This run uses the IHP SG13G2 PDK with a modified .lib file. The gates' delay, capacitance and power values were changed, so the results differ from those of the original IHP SG13G2. The other PDK files (.lef, .gds, wire RC) are unchanged.

$ cat src/rtl/arcino_multdiv_seq.sv
// Iterative 32-bit multiply/divide sequencer for the M extension.
// Shift-add multiply and restoring divide share one 65-bit accumulator.
module arcino_multdiv_seq (
  input  logic        clk_i,
  input  logic        rst_ni,
  input  logic        mult_en_i,
  input  logic        div_en_i,
  input  logic [1:0]  operator_i,
  input  logic [1:0]  signed_mode_i,
  input  logic [31:0] op_a_i,
  input  logic [31:0] op_b_i,
  output logic [31:0] result_o,
  output logic        valid_o,
  output logic        busy_o
);

  // state  | meaning
  // IDLE   | waiting for a request; operands latched on accept
  // CALC   | one multiply/divide step per cycle, 32 steps
  // FINISH | valid_o pulse; result_o already holds the answer

  typedef enum logic [1:0] {MD_MULL, MD_MULH, MD_DIV, MD_REM} md_op_e;
  typedef enum logic [1:0] {S_IDLE, S_CALC, S_FINISH} state_e;

  state_e      state_q, state_d;
  md_op_e      op_q;
  logic        en;
  logic [4:0]  cnt_q;
  logic [64:0] acc_q, step_acc;
  logic [31:0] abs_a_q, abs_b_q, raw_a_q;
  logic        neg_a_q, neg_b_q, div_zero_q;

  logic        neg_a_in, neg_b_in;
  logic [31:0] abs_a_in, abs_b_in;
  logic [32:0] hi_sum, rem_sh;
  logic [31:0] q_sh;
  logic [63:0] prod, prod_s;
  logic [31:0] quot, rem, result_d;
  logic        sgn;

  assign en = mult_en_i | div_en_i;

  assign neg_a_in = signed_mode_i[0] & op_a_i[31];
  assign neg_b_in = signed_mode_i[1] & op_b_i[31];
  assign abs_a_in = neg_a_in ? -op_a_i : op_a_i;
  assign abs_b_in = neg_b_in ? -op_b_i : op_b_i;

  always_ff @(posedge clk_i or negedge rst_ni) begin
    if (!rst_ni) state_q <= S_IDLE;
    else         state_q <= state_d;
  end

  always_comb begin
    state_d = state_q;
    valid_o = 1'b0;
    busy_o  = 1'b0;
    case (state_q)
      S_IDLE: begin
        if (en) state_d = S_CALC;
      end
      S_CALC: begin
        busy_o = 1'b1;
        if (!en)              state_d = S_IDLE;
        else if (cnt_q == '0) state_d = S_FINISH;
      end
      S_FINISH: begin
        busy_o  = 1'b1;
        valid_o = 1'b1;
        state_d = S_IDLE;
      end
      default: state_d = S_IDLE;
    endcase
  end

  // One iteration: multiply uses {hi,lo}, divide uses {rem,q} in the same register.
  always_comb begin
    hi_sum = acc_q[64:32] + (acc_q[0] ? {1'b0, abs_a_q} : 33'd0);
    rem_sh = {acc_q[63:32], acc_q[31]};
    q_sh   = {acc_q[30:0], 1'b0};
    if (op_q == MD_MULL || op_q == MD_MULH) begin
      step_acc = {1'b0, hi_sum, acc_q[31:1]};
    end else if (rem_sh >= {1'b0, abs_b_q}) begin
      step_acc = {rem_sh - {1'b0, abs_b_q}, q_sh | 32'd1};
    end else begin
      step_acc = {rem_sh, q_sh};
    end
  end

  // Result is formed from the final step's next value so it lands with valid_o.
  always_comb begin
    sgn    = neg_a_q ^ neg_b_q;
    prod   = step_acc[63:0];
    prod_s = sgn ? -prod : prod;
    quot   = step_acc[31:0];
    rem    = step_acc[63:32];
    case (op_q)
      MD_MULL: result_d = prod_s[31:0];
      MD_MULH: result_d = prod_s[63:32];
      MD_DIV:  result_d = div_zero_q ? 32'hFFFF_FFFF : (sgn ? -quot : quot);
      MD_REM:  result_d = div_zero_q ? raw_a_q : (neg_a_q ? -rem : rem);
      default: result_d = '0;
    endcase
  end

  always_ff @(posedge clk_i or negedge rst_ni) begin
    if (!rst_ni) begin
      op_q       <= MD_MULL;
      cnt_q      <= '0;
      acc_q      <= '0;
      abs_a_q    <= '0;
      abs_b_q    <= '0;
      raw_a_q    <= '0;
      neg_a_q    <= 1'b0;
      neg_b_q    <= 1'b0;
      div_zero_q <= 1'b0;
      result_o   <= '0;
    end else begin
      if (state_q == S_IDLE && en) begin
        op_q       <= md_op_e'(operator_i);
        cnt_q      <= 5'd31;
        abs_a_q    <= abs_a_in;
        abs_b_q    <= abs_b_in;
        raw_a_q    <= op_a_i;
        neg_a_q    <= neg_a_in;
        neg_b_q    <= neg_b_in;
        div_zero_q <= (op_b_i == '0);
        acc_q      <= {33'd0, operator_i[1] ? abs_a_in : abs_b_in};
      end else if (state_q == S_CALC && en) begin
        acc_q <= step_acc;
        cnt_q <= cnt_q - 5'd1;
        if (cnt_q == '0) result_o <= result_d;
      end
    end
  end

endmodule

$ cat config.mk
export PLATFORM = ihp-sg13g2
export DESIGN_NAME = arcino_multdiv_seq
export DESIGN_NICKNAME = d
export VERILOG_FILES = /design/src/rtl/arcino_multdiv_seq.sv
export SDC_FILE = /design/constraint.sdc
export NUM_CORES = 1
export LEC_CHECK = 0
export BUFFER_PORTS_ARGS = -buffer_cell sg13g2_buf_4
export CORE_ASPECT_RATIO = 0.7
export CORE_UTILIZATION = 62
export CTS_CLUSTER_DIAMETER = 120
export DETAILED_ROUTE_END_ITERATION = 16
export GPL_ROUTABILITY_DRIVEN = 0
export GPL_TIMING_DRIVEN = 0
export HOLD_SLACK_MARGIN = 0.12
export LIB_FILES = /design/modified/sg13g2_stdcell_typ_1p20V_25C.lib
export PLACE_DENSITY_LB_ADDON = 0.3
export SKIP_CTS_REPAIR_TIMING = 1
export SLEW_MARGIN = 25
export SYNTH_ARGS = -nofsm -noshare
export SYNTH_HDL_FRONTEND = slang
export SYNTH_SLANG_ARGS = --single-unit
$ cat constraint.sdc
create_clock -name clk_i -period 3 [get_ports clk_i]
set_input_delay 0.45 -clock clk_i [delete_from_list [all_inputs] [get_ports clk_i]]
set_output_delay 0.45 -clock clk_i [all_outputs]
set_load 0.02 [all_outputs]
$ cat ihp-sg13g2_excerpts/config.mk
# From ihp-sg13g2/config.mk (excerpt)
# The design's config.mk overrides what is set with ?=.
export DONT_USE_CELLS += \
sg13g2_lgcp_1 \
sg13g2_sighold \
sg13g2_slgcp_1 \
sg13g2_dfrbp_2
export CORE_MARGIN ?= 17.5
export PLACE_DENSITY ?= 0.65
export MIN_ROUTING_LAYER    ?= Metal2
export MAX_ROUTING_LAYER    ?= Metal5
$ cat ihp-sg13g2_excerpts/tech.lef
# From ihp-sg13g2/lef/sg13g2_tech.lef (excerpt)
LAYER Metal2
  TYPE ROUTING ;
  DIRECTION VERTICAL ;
  PITCH 0.48 ;
  WIDTH 0.20 ;
END Metal2
LAYER Metal3
  TYPE ROUTING ;
  DIRECTION HORIZONTAL ;
  PITCH 0.42 ;
  WIDTH 0.20 ;
END Metal3
LAYER Metal4
  TYPE ROUTING ;
  DIRECTION VERTICAL ;
  PITCH 0.48 ;
  WIDTH 0.20 ;
END Metal4
LAYER Metal5
  TYPE ROUTING ;
  DIRECTION HORIZONTAL ;
  PITCH 0.42 ;
  WIDTH 0.20 ;
END Metal5
# From ihp-sg13g2/lef/sg13g2_stdcell.lef (excerpt)
SITE CoreSite
  CLASS CORE ;
  SIZE 0.48 BY 3.78 ;
END CoreSite
$ cat ihp-sg13g2_excerpts/setRC.tcl
# From ihp-sg13g2/setRC.tcl (excerpt)
# kohm/um and pF/um, for estimates until the routed wires are extracted.
set_layer_rc -layer Metal2 -resistance 2.53519E-03 -capacitance 1.69121E-04
set_layer_rc -layer Metal3 -resistance 1.54329E-03 -capacitance 1.82832E-04
set_layer_rc -layer Metal4 -resistance 6.31424E-04 -capacitance 1.66454E-04
set_layer_rc -layer Metal5 -resistance 6.84051E-04 -capacitance 8.57431E-05
set_wire_rc -signal -resistance 2.07259E-03 -capacitance 1.73072E-04
set_wire_rc -clock -resistance 2.48603E-03 -capacitance 1.44812E-04
$ cat ihp-sg13g2_excerpts/modified/cells.lib
/* modified .lib (not the original values) */
/* An excerpt, not the whole library; the values are the modified ones that the flow read. It holds,
   for a selection of cell families, the type with the most total area after synthesis of the first
   run. It also covers part of the worst setup path after synthesis of the first run. Delay tables
   are given for some arcs of that path, cut to the rows and columns near its slews and loads. Where
   several tables fit an arc's edges, the slowest sets its delay; tables that set no delay on this
   path are left out. The other tables are samples, cut to their first index points. Other cells,
   attributes and tables are omitted. */
/* /design/modified/sg13g2_stdcell_typ_1p20V_25C.lib (modified) */
library (sg13g2_stdcell_typ_1p20V_25C) {
  delay_model : table_lookup;
  capacitive_load_unit (1,pf);
  leakage_power_unit : "1pW";
  time_unit : "1ns";
  voltage_unit : "1V";
  input_threshold_pct_fall : 50;
  input_threshold_pct_rise : 50;
  nom_voltage : 1.2;
  output_threshold_pct_fall : 50;
  output_threshold_pct_rise : 50;
  slew_lower_threshold_pct_fall : 20;
  slew_lower_threshold_pct_rise : 20;
  slew_upper_threshold_pct_fall : 80;
  slew_upper_threshold_pct_rise : 80;
  power_lut_template (POWER_7x7ds1) {
    variable_1 : input_transition_time;
    variable_2 : total_output_net_capacitance;
  }
  lu_table_template (TIMING_DELAY_7x7ds1) {
    variable_1 : input_net_transition;
    variable_2 : total_output_net_capacitance;
  }
  power_lut_template (passive_POWER_7x1ds1) {
    variable_1 : input_transition_time;
  }
  cell (sg13g2_a21oi_1) {
    area : 9.072;
    cell_leakage_power : 271.31;
    pin (Y) {
      direction : "output";
      function : "!((A1*A2)+B1)";
      timing () {
        related_pin : "A2";
        timing_sense : negative_unate;
        timing_type : combinational;
        cell_fall (TIMING_DELAY_7x7ds1) {
          index_1 ("0.0186, 0.0966");
          index_2 ("0.001, 0.0234");
          values ( \
            "0.039791, 0.125801", \
            "0.0659979, 0.159781" \
          );
        }
      }
    }
    pin (A1) {
      direction : "input";
      capacitance : 0.00289336;
    }
    pin (A2) {
      direction : "input";
      capacitance : 0.00292751;
    }
    pin (B1) {
      direction : "input";
      capacitance : 0.00276316;
    }
  }
  cell (sg13g2_and2_1) {
    area : 9.072;
    cell_leakage_power : 152.747;
    pin (X) {
      direction : "output";
      function : "(A*B)";
      timing () {
        related_pin : "A";
        timing_sense : positive_unate;
        timing_type : combinational;
        cell_rise (TIMING_DELAY_7x7ds1) {
          index_1 ("0.0186, 0.0966, 0.174");
          index_2 ("0.001, 0.0234, 0.039");
          values ( \
            "0.0596677, 0.121574, 0.160907", \
            "0.0886385, 0.151421, 0.190685", \
            "0.10765, 0.171176, 0.210643" \
          );
        }
      }
    }
    pin (A) {
      direction : "input";
      capacitance : 0.0020849;
    }
    pin (B) {
      direction : "input";
      capacitance : 0.00207962;
    }
  }
  cell (sg13g2_buf_1) {
    area : 7.2576;
    cell_leakage_power : 153.341;
    pin (X) {
      direction : "output";
      function : "A";
      timing () {
        related_pin : "A";
        timing_sense : positive_unate;
        timing_type : combinational;
        cell_fall (TIMING_DELAY_7x7ds1) {
          index_1 ("0.0186, 0.0966");
          index_2 ("0.001, 0.0234");
          values ( \
            "0.030038, 0.0614979", \
            "0.0487243, 0.0810175" \
          );
        }
      }
    }
    pin (A) {
      direction : "input";
      capacitance : 0.0024671;
    }
  }
  cell (sg13g2_dfrbpq_1) {
    area : 48.9888;
    cell_leakage_power : 1010.82;
    pin (Q) {
      direction : "output";
      function : "IQ";
      timing () {
        related_pin : "CLK";
        timing_sense : non_unate;
        timing_type : rising_edge;
        cell_rise (TIMING_DELAY_7x7ds1) {
          index_1 ("0.0186, 0.0966");
          index_2 ("0.001, 0.0234");
          values ( \
            "0.106292, 0.150658", \
            "0.13184, 0.176597" \
          );
        }
      }
    }
    pin (CLK) {
      direction : "input";
      capacitance : 0.00252041;
      internal_power () {
        rise_power (passive_POWER_7x1ds1) {
          index_1 ("0.0186, 0.0966, 0.174");
          values ( \
            "0.00762229, 0.00735574, 0.00737396" \
          );
        }
      }
    }
    pin (D) {
      direction : "input";
      capacitance : 0.00129185;
    }
    pin (RESET_B) {
      direction : "input";
      capacitance : 0.00462886;
    }
    ff (IQ,IQN) {
      clear : "RESET_B'";
      clocked_on : "CLK";
      next_state : "D";
    }
  }
  cell (sg13g2_inv_1) {
    area : 5.4432;
    cell_leakage_power : 109.626;
    pin (Y) {
      direction : "output";
      function : "!(A)";
      timing () {
        related_pin : "A";
        timing_sense : negative_unate;
        timing_type : combinational;
        cell_rise (TIMING_DELAY_7x7ds1) {
          index_1 ("0.0186, 0.0966, 0.174");
          index_2 ("0.001, 0.0234");
          values ( \
            "0.0162461, 0.0670686", \
            "0.0314684, 0.100629", \
            "0.0390728, 0.127214" \
          );
        }
      }
    }
    pin (A) {
      direction : "input";
      capacitance : 0.00341227;
    }
  }
  cell (sg13g2_mux2_1) {
    area : 18.144;
    cell_leakage_power : 470.507;
    pin (X) {
      direction : "output";
      function : "(!S*A0)+(S*A1)";
      timing () {
        related_pin : "A1";
        timing_sense : positive_unate;
        timing_type : combinational;
        cell_fall (TIMING_DELAY_7x7ds1) {
          index_1 ("0.0186, 0.0966");
          index_2 ("0.001, 0.0234, 0.039");
          values ( \
            "0.0882641, 0.156309, 0.190449", \
            "0.117094, 0.186038, 0.220356" \
          );
        }
      }
    }
    pin (A0) {
      direction : "input";
      capacitance : 0.00244688;
    }
    pin (A1) {
      direction : "input";
      capacitance : 0.00253846;
    }
    pin (S) {
      direction : "input";
      capacitance : 0.00444427;
    }
  }
  cell (sg13g2_nand2_1) {
    area : 7.2576;
    cell_leakage_power : 129.181;
    pin (Y) {
      direction : "output";
      function : "!(A*B)";
      internal_power () {
        related_pin : "B";
        rise_power (POWER_7x7ds1) {
          index_1 ("0.0186, 0.0966, 0.174");
          index_2 ("0.001, 0.0234, 0.039");
          values ( \
            "0.00141943, 0.00152679, 0.00150883", \
            "0.00130842, 0.00142773, 0.00143152", \
            "0.00139308, 0.00138286, 0.00140986" \
          );
        }
      }
    }
    pin (A) {
      direction : "input";
      capacitance : 0.00259734;
    }
    pin (B) {
      direction : "input";
      capacitance : 0.00268031;
    }
  }
  cell (sg13g2_nand4_1) {
    area : 10.8864;
    pin (Y) {
      direction : "output";
      function : "!(A*B*C*D)";
      timing () {
        related_pin : "C";
        timing_sense : negative_unate;
        timing_type : combinational;
        cell_fall (TIMING_DELAY_7x7ds1) {
          index_1 ("0.0186, 0.0966, 0.174, 0.3294");
          index_2 ("0.001, 0.0234, 0.039");
          values ( \
            "0.0728545, 0.236545, 0.349251", \
            "0.0964528, 0.264134, 0.377224", \
            "0.112942, 0.288116, 0.401845", \
            "0.137298, 0.331192, 0.448552" \
          );
        }
      }
    }
    pin (A) {
      direction : "input";
      capacitance : 0.00258393;
    }
    pin (B) {
      direction : "input";
      capacitance : 0.00270931;
    }
    pin (C) {
      direction : "input";
      capacitance : 0.00272616;
    }
    pin (D) {
      direction : "input";
      capacitance : 0.00269941;
    }
  }
  cell (sg13g2_nor2_1) {
    area : 7.2576;
    cell_leakage_power : 145.116;
    pin (Y) {
      direction : "output";
      function : "!(A+B)";
    }
    pin (A) {
      direction : "input";
      capacitance : 0.00246295;
    }
    pin (B) {
      direction : "input";
      capacitance : 0.00236444;
    }
  }
  cell (sg13g2_nor4_2) {
    area : 21.7728;
    pin (Y) {
      direction : "output";
      function : "!(A+B+C+D)";
      timing () {
        related_pin : "D";
        timing_sense : negative_unate;
        timing_type : combinational;
        cell_rise (TIMING_DELAY_7x7ds1) {
          index_1 ("0.0186, 0.0966, 0.174");
          index_2 ("0.001, 0.0468");
          values ( \
            "0.0373595, 0.203948", \
            "0.0519223, 0.219319", \
            "0.062646, 0.235702" \
          );
        }
      }
    }
    pin (A) {
      direction : "input";
      capacitance : 0.00466469;
    }
    pin (B) {
      direction : "input";
      capacitance : 0.0046309;
    }
    pin (C) {
      direction : "input";
      capacitance : 0.00459437;
    }
    pin (D) {
      direction : "input";
      capacitance : 0.00448252;
    }
  }
  cell (sg13g2_o21ai_1) {
    area : 9.072;
    cell_leakage_power : 151.968;
    pin (Y) {
      direction : "output";
      function : "!((A1+A2)*B1)";
      timing () {
        related_pin : "A2";
        timing_sense : negative_unate;
        timing_type : combinational;
        cell_rise (TIMING_DELAY_7x7ds1) {
          index_1 ("0.0186, 0.0966, 0.174");
          index_2 ("0.001, 0.0234");
          values ( \
            "0.0415235, 0.153618", \
            "0.0624072, 0.178914", \
            "0.0770648, 0.203624" \
          );
        }
      }
      internal_power () {
        related_pin : "B1";
        rise_power (POWER_7x7ds1) {
          index_1 ("0.0186, 0.0966, 0.174");
          index_2 ("0.001, 0.0234");
          values ( \
            "0.00105295, 0.00137225", \
            "0.00095759, 0.0012255", \
            "0.00104978, 0.00113556" \
          );
        }
      }
    }
    pin (A1) {
      direction : "input";
      capacitance : 0.00387728;
    }
    pin (A2) {
      direction : "input";
      capacitance : 0.00384169;
    }
    pin (B1) {
      direction : "input";
      capacitance : 0.00369107;
    }
  }
  cell (sg13g2_or2_1) {
    area : 9.072;
    cell_leakage_power : 134.427;
    pin (X) {
      direction : "output";
      function : "(A+B)";
      timing () {
        related_pin : "B";
        timing_sense : positive_unate;
        timing_type : combinational;
        cell_fall (TIMING_DELAY_7x7ds1) {
          index_1 ("0.0186, 0.0966");
          index_2 ("0.001, 0.0234, 0.039");
          values ( \
            "0.0619317, 0.108572, 0.134389", \
            "0.0849434, 0.132207, 0.158257" \
          );
        }
      }
    }
    pin (A) {
      direction : "input";
      capacitance : 0.00202437;
    }
    pin (B) {
      direction : "input";
      capacitance : 0.00188364;
    }
  }
  cell (sg13g2_xnor2_1) {
    area : 14.5152;
    cell_leakage_power : 323.313;
    pin (Y) {
      direction : "output";
      function : "!(A^B)";
    }
    pin (A) {
      direction : "input";
      capacitance : 0.00579044;
    }
    pin (B) {
      direction : "input";
      capacitance : 0.00524096;
    }
  }
  cell (sg13g2_xor2_1) {
    area : 14.5152;
    pin (X) {
      direction : "output";
      function : "(A^B)";
      timing () {
        related_pin : "B";
        timing_sense : positive_unate;
        timing_type : combinational;
        when : "!A";
        cell_rise (TIMING_DELAY_7x7ds1) {
          index_1 ("0.0186, 0.0966");
          index_2 ("0.001, 0.0234");
          values ( \
            "0.0703673, 0.191146", \
            "0.0998054, 0.222626" \
          );
        }
      }
    }
    pin (A) {
      direction : "input";
      capacitance : 0.00591763;
    }
    pin (B) {
      direction : "input";
      capacitance : 0.00528968;
    }
  }
}
The following results are with the modified .lib, not the original.
# Use of the excerpt's cells after synthesis of the first run
# synth_cells_by_type
cell_type	count	total_area_um2
dfrbpq_1	204	9993.7
o21ai_1	350	3175.2
nand2_1	367	2663.5
xnor2_1	160	2322.4
buf_1	305	2213.6
mux2_1	112	2032.1
a21oi_1	182	1651.1
nor2_1	173	1255.6
xor2_1	81	1175.7
inv_1	92	500.8
and2_1	42	381.0
nand4_1	31	337.5
or2_1	33	299.4
nor4_2	4	87.1
other types (21)	640	7146.8
total	2776	35235.6

# Slew, load and delay along the worst setup path after synthesis of the first run
# No wires, ideal clock.
# synth_path_start
path_kind	input port to flip-flop
input_arrival_ns	0.4500
# synth_arcs
cell_type	arc	edges	in_slew_ns	output_load_pF	arc_delay_ns	t_out_ns
buf_1	A -> X	fall -> fall	0.0000	0.0162	0.0468	0.4968
nor4_1	B -> Y	fall -> rise	0.0333	0.0074	0.1150	0.6118
nand4_1	C -> Y	rise -> fall	0.1105	0.0088	0.1579	0.7697
nor4_2	D -> Y	fall -> rise	0.1254	0.0110	0.0930	0.8627
nand3b_1	B -> Y	rise -> fall	0.0979	0.0024	0.0834	0.9461
buf_1	A -> X	fall -> fall	0.0517	0.0107	0.0517	0.9978
or4_1	C -> X	fall -> fall	0.0247	0.0024	0.1251	1.1229
buf_1	A -> X	fall -> fall	0.0290	0.0107	0.0462	1.1691
nor4_1	D -> Y	fall -> rise	0.0245	0.0075	0.0907	1.2598
and2_1	A -> X	rise -> rise	0.1113	0.0052	0.1042	1.3640
nand2b_1	B -> Y	rise -> fall	0.0342	0.0049	0.0546	1.4186
nor2_1	B -> Y	fall -> rise	0.0408	0.0052	0.0407	1.4592
nand2b_1	B -> Y	rise -> fall	0.0393	0.0044	0.0542	1.5134
or2_1	B -> X	fall -> fall	0.0389	0.0024	0.0709	1.5844
buf_1	A -> X	fall -> fall	0.0192	0.0066	0.0381	1.6225
or2_1	B -> X	fall -> fall	0.0175	0.0062	0.0724	1.6949
o21ai_1	A2 -> Y	fall -> rise	0.0267	0.0054	0.0657	1.7606
xor2_1	B -> X	rise -> rise	0.0641	0.0065	0.1177	1.8783
mux2_1	A0 -> X	rise -> rise	0.0770	0.0030	0.1002	1.9784
a21oi_1	A2 -> Y	rise -> fall	0.0312	0.0025	0.0499	2.0283
mux2_1	A1 -> X	fall -> fall	0.0400	0.0013	0.0971	2.1254
# synth_capture
t_arrival_ns	2.1254
required_time_ns	2.9179
path_slack_ns	0.7925

The following results are with the modified .lib, not the original.
==> results of run 1 <==
placed cells by master, fill, tap and decap left out, types with 87 or more instances in the layout:
cell             netlist  final
sg13g2_buf_4          17    121
sg13g2_a21oi_1       182    179
sg13g2_buf_1         305    480
sg13g2_o21ai_1       350    350
sg13g2_nor2_1        173    173
sg13g2_mux2_1        112    112
sg13g2_nand2_1       367    366
sg13g2_xnor2_1       160    160
sg13g2_buf_2          51     87
sg13g2_dfrbpq_1      204    204
sg13g2_inv_1          92     92
flip-flops by register name, summed over array words and instances, names as in the netlist:
register,cells
abs_b_q,32
acc_q,65
neg_b_q,1
result_o,32
raw_a_q,31
op_q,2
state_q,2
abs_a_q,32
div_zero_q,1
cnt_q,5
neg_a_q,1
area by class of cell:
cell class,count,area share
clock buffer,34,0.0381
buffer,378,0.0765
sequential,204,0.250
timing repair buffer,315,0.0776
inverter,92,0.0125
multi-input combinational,2102,0.545
cells by family after synthesis:
kind of cell / Yosys count / share of synthesized area
muxes: 113 / 0.0582
xor gates and xnor gates: 241 / 0.0993
buffers and inverters: 470 / 0.101
DFF: 204 / 0.284
and+or+nand+nor: 1030 / 0.253
AOI/OAI and AO/OA: 718 / 0.206
metal layers:
metal,vias to the layer above,wire length [µm],track usage
Metal5,-,5960,0.0273
Metal4,300,15800,0.0301
Metal3,2313,54600,0.341
Metal2,10543,42300,0.406
Metal1,10250,-,-
metrics by stage:
step                      power (mW)  setup slack (ns)  hold WS (ns)
after global routing            14.4           -0.0386         0.206
after detailed placement        11.3            -0.632         0.192
after CTS                       13.2            -0.651         0.197
final                           13.8           -0.0299         0.200
after floorplan                 8.62             0.793         0.181
after global placement          10.7             0.172         0.192
where the power goes:
part	switching, mW	internal [mW]
registers	0.306	3.36
logic	5.83	2.46
clock network	0.905	0.946
final timing paths:
path	end	cells after the start
worst max-delay path	result_o[26]	30
worst min-delay path	result_o[19]	2
worst max register to register	result_o[26]	30
worst min register to register	result_o[19]	2
max in group asynchronous	acc_q[11]	6
min in group asynchronous	acc_q[42]	3
critical path: cells and delay by family, from the launching register on:
kind	cells	cell delay (ns)
AO/OA/AOI/OAI	2	0.28
buffers and inverters	27	2.49
flip-flops	1	0.11
AND/OR/NAND/NOR	1	0.03
==> flow_summary_export.csv, run 1 <==
group,metric,value,unit
outcome,run_status,"finished with violations",
outcome,violations_in_the_final_reports,"setup timing",
worst_setup_path,crit_path_max_fanout,8,
placed_design,dpl.hpwl,97.6,mm
hold_path,hold_path.startpoint,"result_o[19]",
layout,post_route_cells_drive_above_1_share,0.0864,
hold_path,timing.hold.worst.class,"flop to flop",
layout,finalNonFillerCells,3125,
sta,postLayoutSetupSlackWorst,-0.0299,ns
grt,grt_first_pass_wirelength,168,mm
routing,avgViaCountPerCell,7.49,
routing,antenna_left,0,
logic_synthesis,netlist_instances,2776,
clock_tree,clk_pin_slew_worst_paths,0.01,ns
sta,fanout_violations,0,
sta,finalCriticalPeriod,3.03,ns
layout,num-fill-cells,2715,
sta,timing.final.hold_violations,0,
power,power_density,346,nW/µm²
clock_tree,ctsHtreeMaxLevel,2,
sta,totalNegativeSetupSlack,-0.0726,ns
sta,final.setup_skew,0.00683,ns
sta,max_freq,330,MHz
grt,grt_max_degree,9,
sta,report.final.setup_viol,5,
clock_tree,clock-root-buffer,"sg13g2_buf_16",
clock_tree,clk_latency,0.15,ns
logic_synthesis,synth_top_flop_cell,"sg13g2_dfrbpq_1",
logic_synthesis,synth_warnings,1,
sta,slew_headroom,0.819,
worst_setup_path,crit_slowest_cell,"sg13g2_a221oi_1",
logic_synthesis,postSynthAreaPerCell,12.7,µm²
power,ir_worst_vdd,6.57,mV
routing,routed_wirelength,119,mm
logic_synthesis,ys_ff_latch,204,
floorplanning,boundaryPins,106,
worst_setup_path,nature_of_the_critical_path_endpoint,"flop",
logic_synthesis,synthesis.area,35200,µm²
clock_tree,cts.sink_count,204,
worst_setup_path,worst_setup_path_startpoint,"op_q[1]",
worst_setup_path,worst_reg2reg_setup_slack,-0.03,ns
sta,worst_pin_slew,0.454,ns
logic_synthesis,ys_top_cells_by_count,"sg13g2_nand2_1 (367), sg13g2_o21ai_1 (350), sg13g2_buf_1 (305)",
placed_design,place_area,38100,µm²
clock_tree,cts_made_buffers,31,
worst_setup_path,cp_slowest_stage_delay,0.22,ns
logic_synthesis,synth_fp_nets,2848,
layout,area_taken_by_flip_flops_and_latches,9990,µm²
sta,period_share,1.01,
placed_design,placedCellCount,3076,
grt,grt_antenna_before_repair,0,
layout,antennaDiodeCount,0,
layout,finish.utilization,0.713,
routing,number_of_vias_after_detailed_routing,23406,
layout,area.growth.synth_to_final,13.3,%
logic_synthesis,yosys.area.top_type,"sg13g2_dfrbpq_1",
floorplanning,placement_rows,52,
grt,groute.usage.overall,0.200,
power,total_leakage_power,2330,nW
logic_synthesis,library_cells_used_by_synthesis,35,
worst_setup_path,timing.critical_path.arrival,3.09,ns
worst_setup_path,r2r_start,"op_q[1]",
worst_setup_path,worst_ep_required_time,3.06,ns
logic_synthesis,netlist.area_leader.share,0.284,
flow_run,maxCapViolations,0,
routing,detail_route.drc_violations,0,
floorplanning,placeableCoreArea,55900,µm²
clock_tree,cts_buffer_depth,3,
logic_synthesis,synth.most_common_cell,"sg13g2_nand2_1",
layout,multi_input_comb_area,21800,µm²
worst_setup_path,crit_path_start_kind,"flop",
grt,gr-total-overflow,0,
floorplanning,die_width,320,µm
layout,num-nets-final,3196,
floorplanning,start_util,0.630,
worst_setup_path,category_of_the_critical_setup_timing_path,"flop to flop",
routing,drt-pass1-iter-count,5,
logic_synthesis,synth.area.top_cells,"sg13g2_dfrbpq_1 (28%), sg13g2_o21ai_1 (9.0%), sg13g2_nand2_1 (7.6%), sg13g2_xnor2_1 (6.6%), sg13g2_buf_1 (6.3%)",
floorplanning,dieArea,75000,µm²
clock_tree,tritoncts,"built",
floorplanning,num_tap_cells,0,
layout,final_area,39900,µm²
sta,maxSlewViolCount,0,
floorplanning,dieHeight,234,µm
logic_synthesis,fraction_of_the_yosys_area_taken_by_sequential_cells,0.284,
routing,route.detailed.wl_per_inst,38.0,µm
routing,dr.first_iter.drc_count,2912,
placed_design,number_of_port_buffers,101,
grt,grt_pass1_vias,21679,
worst_setup_path,path_common_cell,"sg13g2_buf_2",
No activity file was read; power rests on OpenSTA's default activity.
==> run 2: changes to the inputs <==
--- a/config.mk
+++ b/config.mk
@@ -7,6 +7,7 @@
 export LEC_CHECK = 0
 export BUFFER_PORTS_ARGS = -buffer_cell sg13g2_buf_4
 export CORE_ASPECT_RATIO = 0.7
+export CORE_MARGIN = 20
 export CORE_UTILIZATION = 62
 export CTS_CLUSTER_DIAMETER = 120
 export DETAILED_ROUTE_END_ITERATION = 16
@@ -16,7 +17,7 @@
 export LIB_FILES = /design/modified/sg13g2_stdcell_typ_1p20V_25C.lib
 export PLACE_DENSITY_LB_ADDON = 0.3
 export SKIP_CTS_REPAIR_TIMING = 1
-export SLEW_MARGIN = 25
+export SLEW_MARGIN = 20
 export SYNTH_ARGS = -nofsm -noshare
 export SYNTH_HDL_FRONTEND = slang
 export SYNTH_SLANG_ARGS = --single-unit
The following results are with the modified .lib, not the original.
==> run 2 against run 1 <==
The flow now finishes without violations. Sequential cell count is the same. Hold slack lost 0.0036 ns. Cell count is essentially flat.
==> flow_summary_export.csv, run 2 (synthesized netlist as in run 1, its figures left out) <==
group,metric,value,unit
grt,gr-total-overflow,0,
sta,finalCriticalPeriod,3.00,ns
sta,totalNegativeSetupSlack,0,ns
floorplanning,die_width,325,µm
worst_setup_path,crit_slowest_cell,"sg13g2_a221oi_1",
sta,report.final.setup_viol,0,
layout,finish.utilization,0.714,
grt,groute.usage.overall,0.189,
routing,drt-pass1-iter-count,5,
clock_tree,cts_made_buffers,31,
routing,detail_route.drc_violations,0,
routing,number_of_vias_after_detailed_routing,23290,
floorplanning,boundaryPins,106,
layout,final_area,40000,µm²
worst_setup_path,category_of_the_critical_setup_timing_path,"flop to flop",
routing,antenna_left,0,
routing,route.detailed.wl_per_inst,37.5,µm
clock_tree,cts.sink_count,204,
grt,grt_first_pass_wirelength,166,mm
sta,fanout_violations,0,
layout,post_route_cells_drive_above_1_share,0.0861,
floorplanning,dieArea,77800,µm²
hold_path,timing.hold.worst.class,"flop to flop",
worst_setup_path,cp_slowest_stage_delay,0.24,ns
layout,num-nets-final,3197,
grt,grt_pass1_vias,21301,
clock_tree,clk_latency,0.14,ns
clock_tree,clk_pin_slew_worst_paths,0.01,ns
layout,area.growth.synth_to_final,13.4,%
layout,num-fill-cells,2648,
sta,maxSlewViolCount,0,
layout,largest_reg_flops,65,
floorplanning,placement_rows,52,
placed_design,number_of_port_buffers,101,
placed_design,placedCellCount,3077,
floorplanning,dieHeight,239,µm
power,total_leakage_power,2350,nW
grt,grt_antenna_before_repair,0,
floorplanning,start_util,0.630,
sta,period_share,1.00,
sta,timing.final.hold_violations,0,
worst_setup_path,crit_path_max_fanout,8,
layout,antennaDiodeCount,0,
sta,worst_pin_slew,0.384,ns
floorplanning,placeableCoreArea,55900,µm²
routing,avgViaCountPerCell,7.45,
clock_tree,ctsHtreeMaxLevel,2,
flow_run,maxCapViolations,0,
worst_setup_path,path_common_cell,"sg13g2_buf_2",
clock_tree,tritoncts,"built",
grt,grt_max_degree,9,
routing,dr.first_iter.drc_count,2483,
worst_setup_path,crit_path_start_kind,"flop",
layout,layout.cells.most_common_list,"sg13g2_buf_1 (485), sg13g2_nand2_1 (367), sg13g2_o21ai_1 (350)",
worst_setup_path,worst_ep_required_time,3.06,ns
sta,final.setup_skew,0.00707,ns
clock_tree,clock-root-buffer,"sg13g2_buf_16",
clock_tree,cts_buffer_depth,3,
sta,slew_headroom,0.847,
layout,largest-register,"acc_q",
layout,most_common_cell_after_layout_fill_and_taps_aside,"sg13g2_buf_1",
layout,finalNonFillerCells,3126,
power,ir_worst_vdd,8.23,mV
floorplanning,num_tap_cells,0,
power,design_power_total,13.8,mW
worst_setup_path,timing.critical_path.arrival,3.06,ns
outcome,run_status,"completed",
placed_design,dpl.hpwl,97.4,mm
placed_design,place_area,38200,µm²
routing,routed_wirelength,117,mm
worst_setup_path,nature_of_the_critical_path_endpoint,"flop",
power,power_density,344,nW/µm²
sta,max_freq,334,MHz
## run 2: cell types whose count changed in the layout (fill, tap and decap cells not counted), sizes merged
cell  delta
buf      +1
## run 2: per-stage QoR
| stage | setup WS [ns] | hold slack, ns |
|---|---|---|
| floorplan | 0.793 | 0.181 |
| global placement | 0.154 | 0.192 |
| detailed placement | -0.649 | 0.192 |
| CTS | -0.660 | 0.196 |
| global route | -0.00957 | 0.205 |
| finish | 0.00150 | 0.196 |
## run 2: critical path, delay by kind of cell, from the launching register on
kind | cells | cell delay, ns
compound gates | 2 | 0.30
flops | 1 | 0.11
simple gates | 1 | 0.02
buf+inv | 27 | 2.47
## run 2: path summary, 6_finish.rpt
| path | from | end | slack, ns | cells after the start |
|---|---|---|---|---|
| max in group asynchronous | rst_ni | abs_a_q[20] | 1.88 | 6 |
| worst max-delay path | op_q[1] | result_o[26] | 0.001 | 30 |
| worst min register to register | cnt_q[2] | cnt_q[2] | 0.20 | 1 |
| worst max register to register | op_q[1] | result_o[26] | 0.001 | 30 |
| min in group asynchronous | rst_ni | state_q[1] | 0.63 | 3 |
| worst min-delay path | cnt_q[2] | cnt_q[2] | 0.20 | 1 |
## run 2: area by class of cell
type                       instances  area (µm²)  share of cell area
clock buffer                      34        1520              0.0381
timing repair buffer             316        3120              0.0780
multi-input combinational       2102       21800               0.545
buffer                           378        3050              0.0762
sequential                       204        9990               0.250
inverter                          92         501              0.0125
## run 2: routing by layer
metal	wire length, µm	GRT usage
Metal2	42100	0.387
Metal3	53500	0.323
Metal4	15200	0.0246
Metal5	6470	0.0268
## run 2: power breakdown
part / switching (mW) / internal [mW]
Clock: 0.897 / 0.946
Sequential: 0.304 / 3.36
Combinational: 5.80 / 2.44
==> run 3: changes to the inputs <==
--- a/config.mk
+++ b/config.mk
@@ -7,8 +7,9 @@
 export LEC_CHECK = 0
 export BUFFER_PORTS_ARGS = -buffer_cell sg13g2_buf_4
 export CORE_ASPECT_RATIO = 0.7
-export CORE_MARGIN = 20
+export CORE_MARGIN = 24
 export CORE_UTILIZATION = 62
+export CTS_BUF_LIST = sg13g2_buf_8
 export CTS_CLUSTER_DIAMETER = 120
 export DETAILED_ROUTE_END_ITERATION = 16
 export GPL_ROUTABILITY_DRIVEN = 0
The following results are with the modified .lib, not the original.
==> run 3 against run 2 <==
Non-clock buffer count down 3. Clock power down 33%. Register-to-register slack about the same. Largest power group unchanged. Highest routed layer unchanged.
==> flow_summary_export.csv, run 3 (synthesized netlist as in run 1, its figures left out) <==
group,metric,value,unit
outcome,run_status,"completed",
worst_setup_path,path_common_cell,"sg13g2_buf_2",
worst_setup_path,worst_reg2reg_setup_slack,0.01,ns
worst_setup_path,crit_slowest_cell,"sg13g2_a221oi_1",
flow_run,maxCapViolations,0,
worst_setup_path,worst_r2r_path_depth,30,
placed_design,place_area,38200,µm²
grt,grt_antenna_before_repair,0,
clock_tree,cts_made_buffers,31,
clock_tree,cts.sink_count,204,
layout,largest-register,"acc_q",
layout,finish.utilization,0.700,
power,cell_internal_pwr,6.27,mW
hold_path,min_path_cells,2,
sta,period_share,0.997,
routing,routed_wirelength,117,mm
layout,num-nets-final,3194,
grt,groute.usage.overall,0.179,
clock_tree,tritoncts,"built",
sta,finalCriticalPeriod,2.99,ns
grt,grt_max_degree,9,
routing,detail_route.drc_violations,0,
power,swShare,0.522,
layout,antennaDiodeCount,0,
routing,avgViaCountPerCell,7.38,
sta,worst_pin_slew,0.354,ns
clock_tree,clk_pin_slew_worst_paths,0.02,ns
clock_tree,cts_buffer_depth,3,
power,total_leakage_power,2370,nW
floorplanning,dieHeight,247,µm
worst_setup_path,critPathBufInv,27,
layout,post_route_cells_drive_above_1_share,0.0855,
routing,drt-metal2-wl,42.8,mm
floorplanning,die_width,333,µm
worst_setup_path,worst_setup_path_startpoint,"op_q[1]",
layout,final_area,39200,µm²
layout,most_common_cell_after_layout_fill_and_taps_aside,"sg13g2_buf_1",
worst_setup_path,worstReg2RegEnd,"result_o[6]",
hold_path,timing.hold.worst.class,"flop to flop",
clock_tree,clock-root-buffer,"sg13g2_buf_8",
clock_tree,ctsHtreeMaxLevel,2,
routing,route.metal3.wl,55.1,mm
placed_design,dpl.hpwl,98.2,mm
sta,max_freq,334,MHz
routing,route.detailed.wl_per_inst,37.5,µm
layout,layout.cells.most_common_list,"sg13g2_buf_1 (483), sg13g2_nand2_1 (366), sg13g2_o21ai_1 (350)",
power,ir_worst_vdd,14.3,mV
power,share_seq_of_total_power,0.279,
worst_setup_path,r2r_start,"op_q[1]",
floorplanning,placeableCoreArea,55900,µm²
worst_setup_path,crit_path_max_fanout,8,
worst_setup_path,cp_slowest_stage_delay,0.22,ns
floorplanning,dieArea,82400,µm²
routing,dr.first_iter.drc_count,2581,
sta,totalNegativeSetupSlack,0,ns
grt,gr-total-overflow,0,
worst_setup_path,category_of_the_critical_setup_timing_path,"flop to flop",
sta,maxSlewViolCount,0,
sta,slew_headroom,0.859,
sta,fanout_violations,0,
sta,report.final.setup_viol,0,
worst_setup_path,delay_heaviest_family_cp,"buffers and inverters",
placed_design,number_of_port_buffers,101,
routing,wl_metal4,14.1,mm
worst_setup_path,worst_ep_required_time,3.07,ns
floorplanning,placement_rows,52,
power,power_density,335,nW/µm²
power,net-switching-power,6.85,mW
worst_setup_path,crit_path_start_kind,"flop",
power,share_clk_of_total_power,0.095,
layout,largest_reg_flops,65,
floorplanning,start_util,0.630,
floorplanning,boundaryPins,106,
worst_setup_path,nature_of_the_critical_path_endpoint,"flop",
layout,area.growth.synth_to_final,11.2,%
sta,final.setup_skew,0.00633,ns
hold_path,hold_path.startpoint,"result_o[26]",
routing,antenna_left,0,
floorplanning,num_tap_cells,0,
worst_setup_path,timing.critical_path.arrival,3.06,ns
sta,timing.final.hold_violations,0,
clock_tree,clk_latency,0.16,ns
grt,grt_pass1_vias,21557,
grt,grt_first_pass_wirelength,167,mm
hold_path,min_delay_worst_endpoint,"result_o[26]",
sta,hold-worst-slack,0.199,ns
routing,number_of_vias_after_detailed_routing,23040,
routing,drt-pass1-iter-count,5,
power,combPwrFrac,0.627,
-- run 3: cell count changes in the layout (fill, tap and decap cells not counted), moves of 2 or more --
| cell | previous run | this run |
|---|---|---|
| sg13g2_a21oi_2 | 6 | 4 |
| sg13g2_buf_8 | 6 | 38 |
| sg13g2_buf_16 | 33 | 0 |
| sg13g2_a21oi_1 | 179 | 181 |
| sg13g2_buf_1 | 485 | 483 |
-- run 3: worst max path at each step --
stage                         endpoint  slack [ns]  cells past startpoint
after CTS                 result_o[26]       -0.67                     30
after global placement    result_o[21]        0.16                     22
final                      result_o[6]        0.01                     30
after global routing      result_o[21]       -0.06                     30
after floorplan              acc_q[29]        0.79                     21
after detailed placement  result_o[26]       -0.66                     30
-- run 3: area by class of cell --
cell class | instances | area [µm²]
clock inverter | 2 | 12.7
inverter | 92 | 501
fill | 2834 | 16800
timing repair buffer | 313 | 3080
multi-input combinational | 2102 | 21800
sequential | 204 | 9990
clock buffer | 33 | 778
buffer | 378 | 3050
-- run 3: per-layer routing --
metal / global-route usage / vias to the layer above / part of all wire
Metal5: 0.0218 / - / 0.045
Metal4: 0.0243 / 282 / 0.12
Metal3: 0.311 / 2053 / 0.47
Metal2: 0.365 / 10441 / 0.37
Metal1: - / 10264 / -
-- run 3: power groups by stage --
stage,combinational [mW],clock [mW],sequential [mW]
2_1_floorplan,4.98,0,3.64
3_3_place_gp,7.12,0,3.62
3_5_place_dp,7.68,0,3.65
4_1_cts,7.74,1.20,3.64
5_1_grt,8.76,1.29,3.70
6_report,8.23,1.24,3.66
-- run 3: worst register-to-register path, delay by kind of cell, from the launching register on --
| family | cells | stage delay, ns |
|---|---|---|
| buffers and inverters | 27 | 2.49 |
| AO/OA/AOI/OAI | 2 | 0.30 |
| flip-flops | 1 | 0.11 |
| AND/OR/NAND/NOR | 1 | 0.03 |
-- run 3: per-stage QoR --
| stage | setup slack [ns] | power, mW | cells |
|---|---|---|---|
| after global placement | 0.161 | 10.7 | 2877 |
| after CTS | -0.666 | 12.6 | 3112 |
| final | 0.0102 | 13.1 | 3124 |
| after detailed placement | -0.660 | 11.3 | 3077 |
| after global routing | -0.0582 | 13.7 | 3124 |
| after floorplan | 0.793 | 8.62 | 2776 |
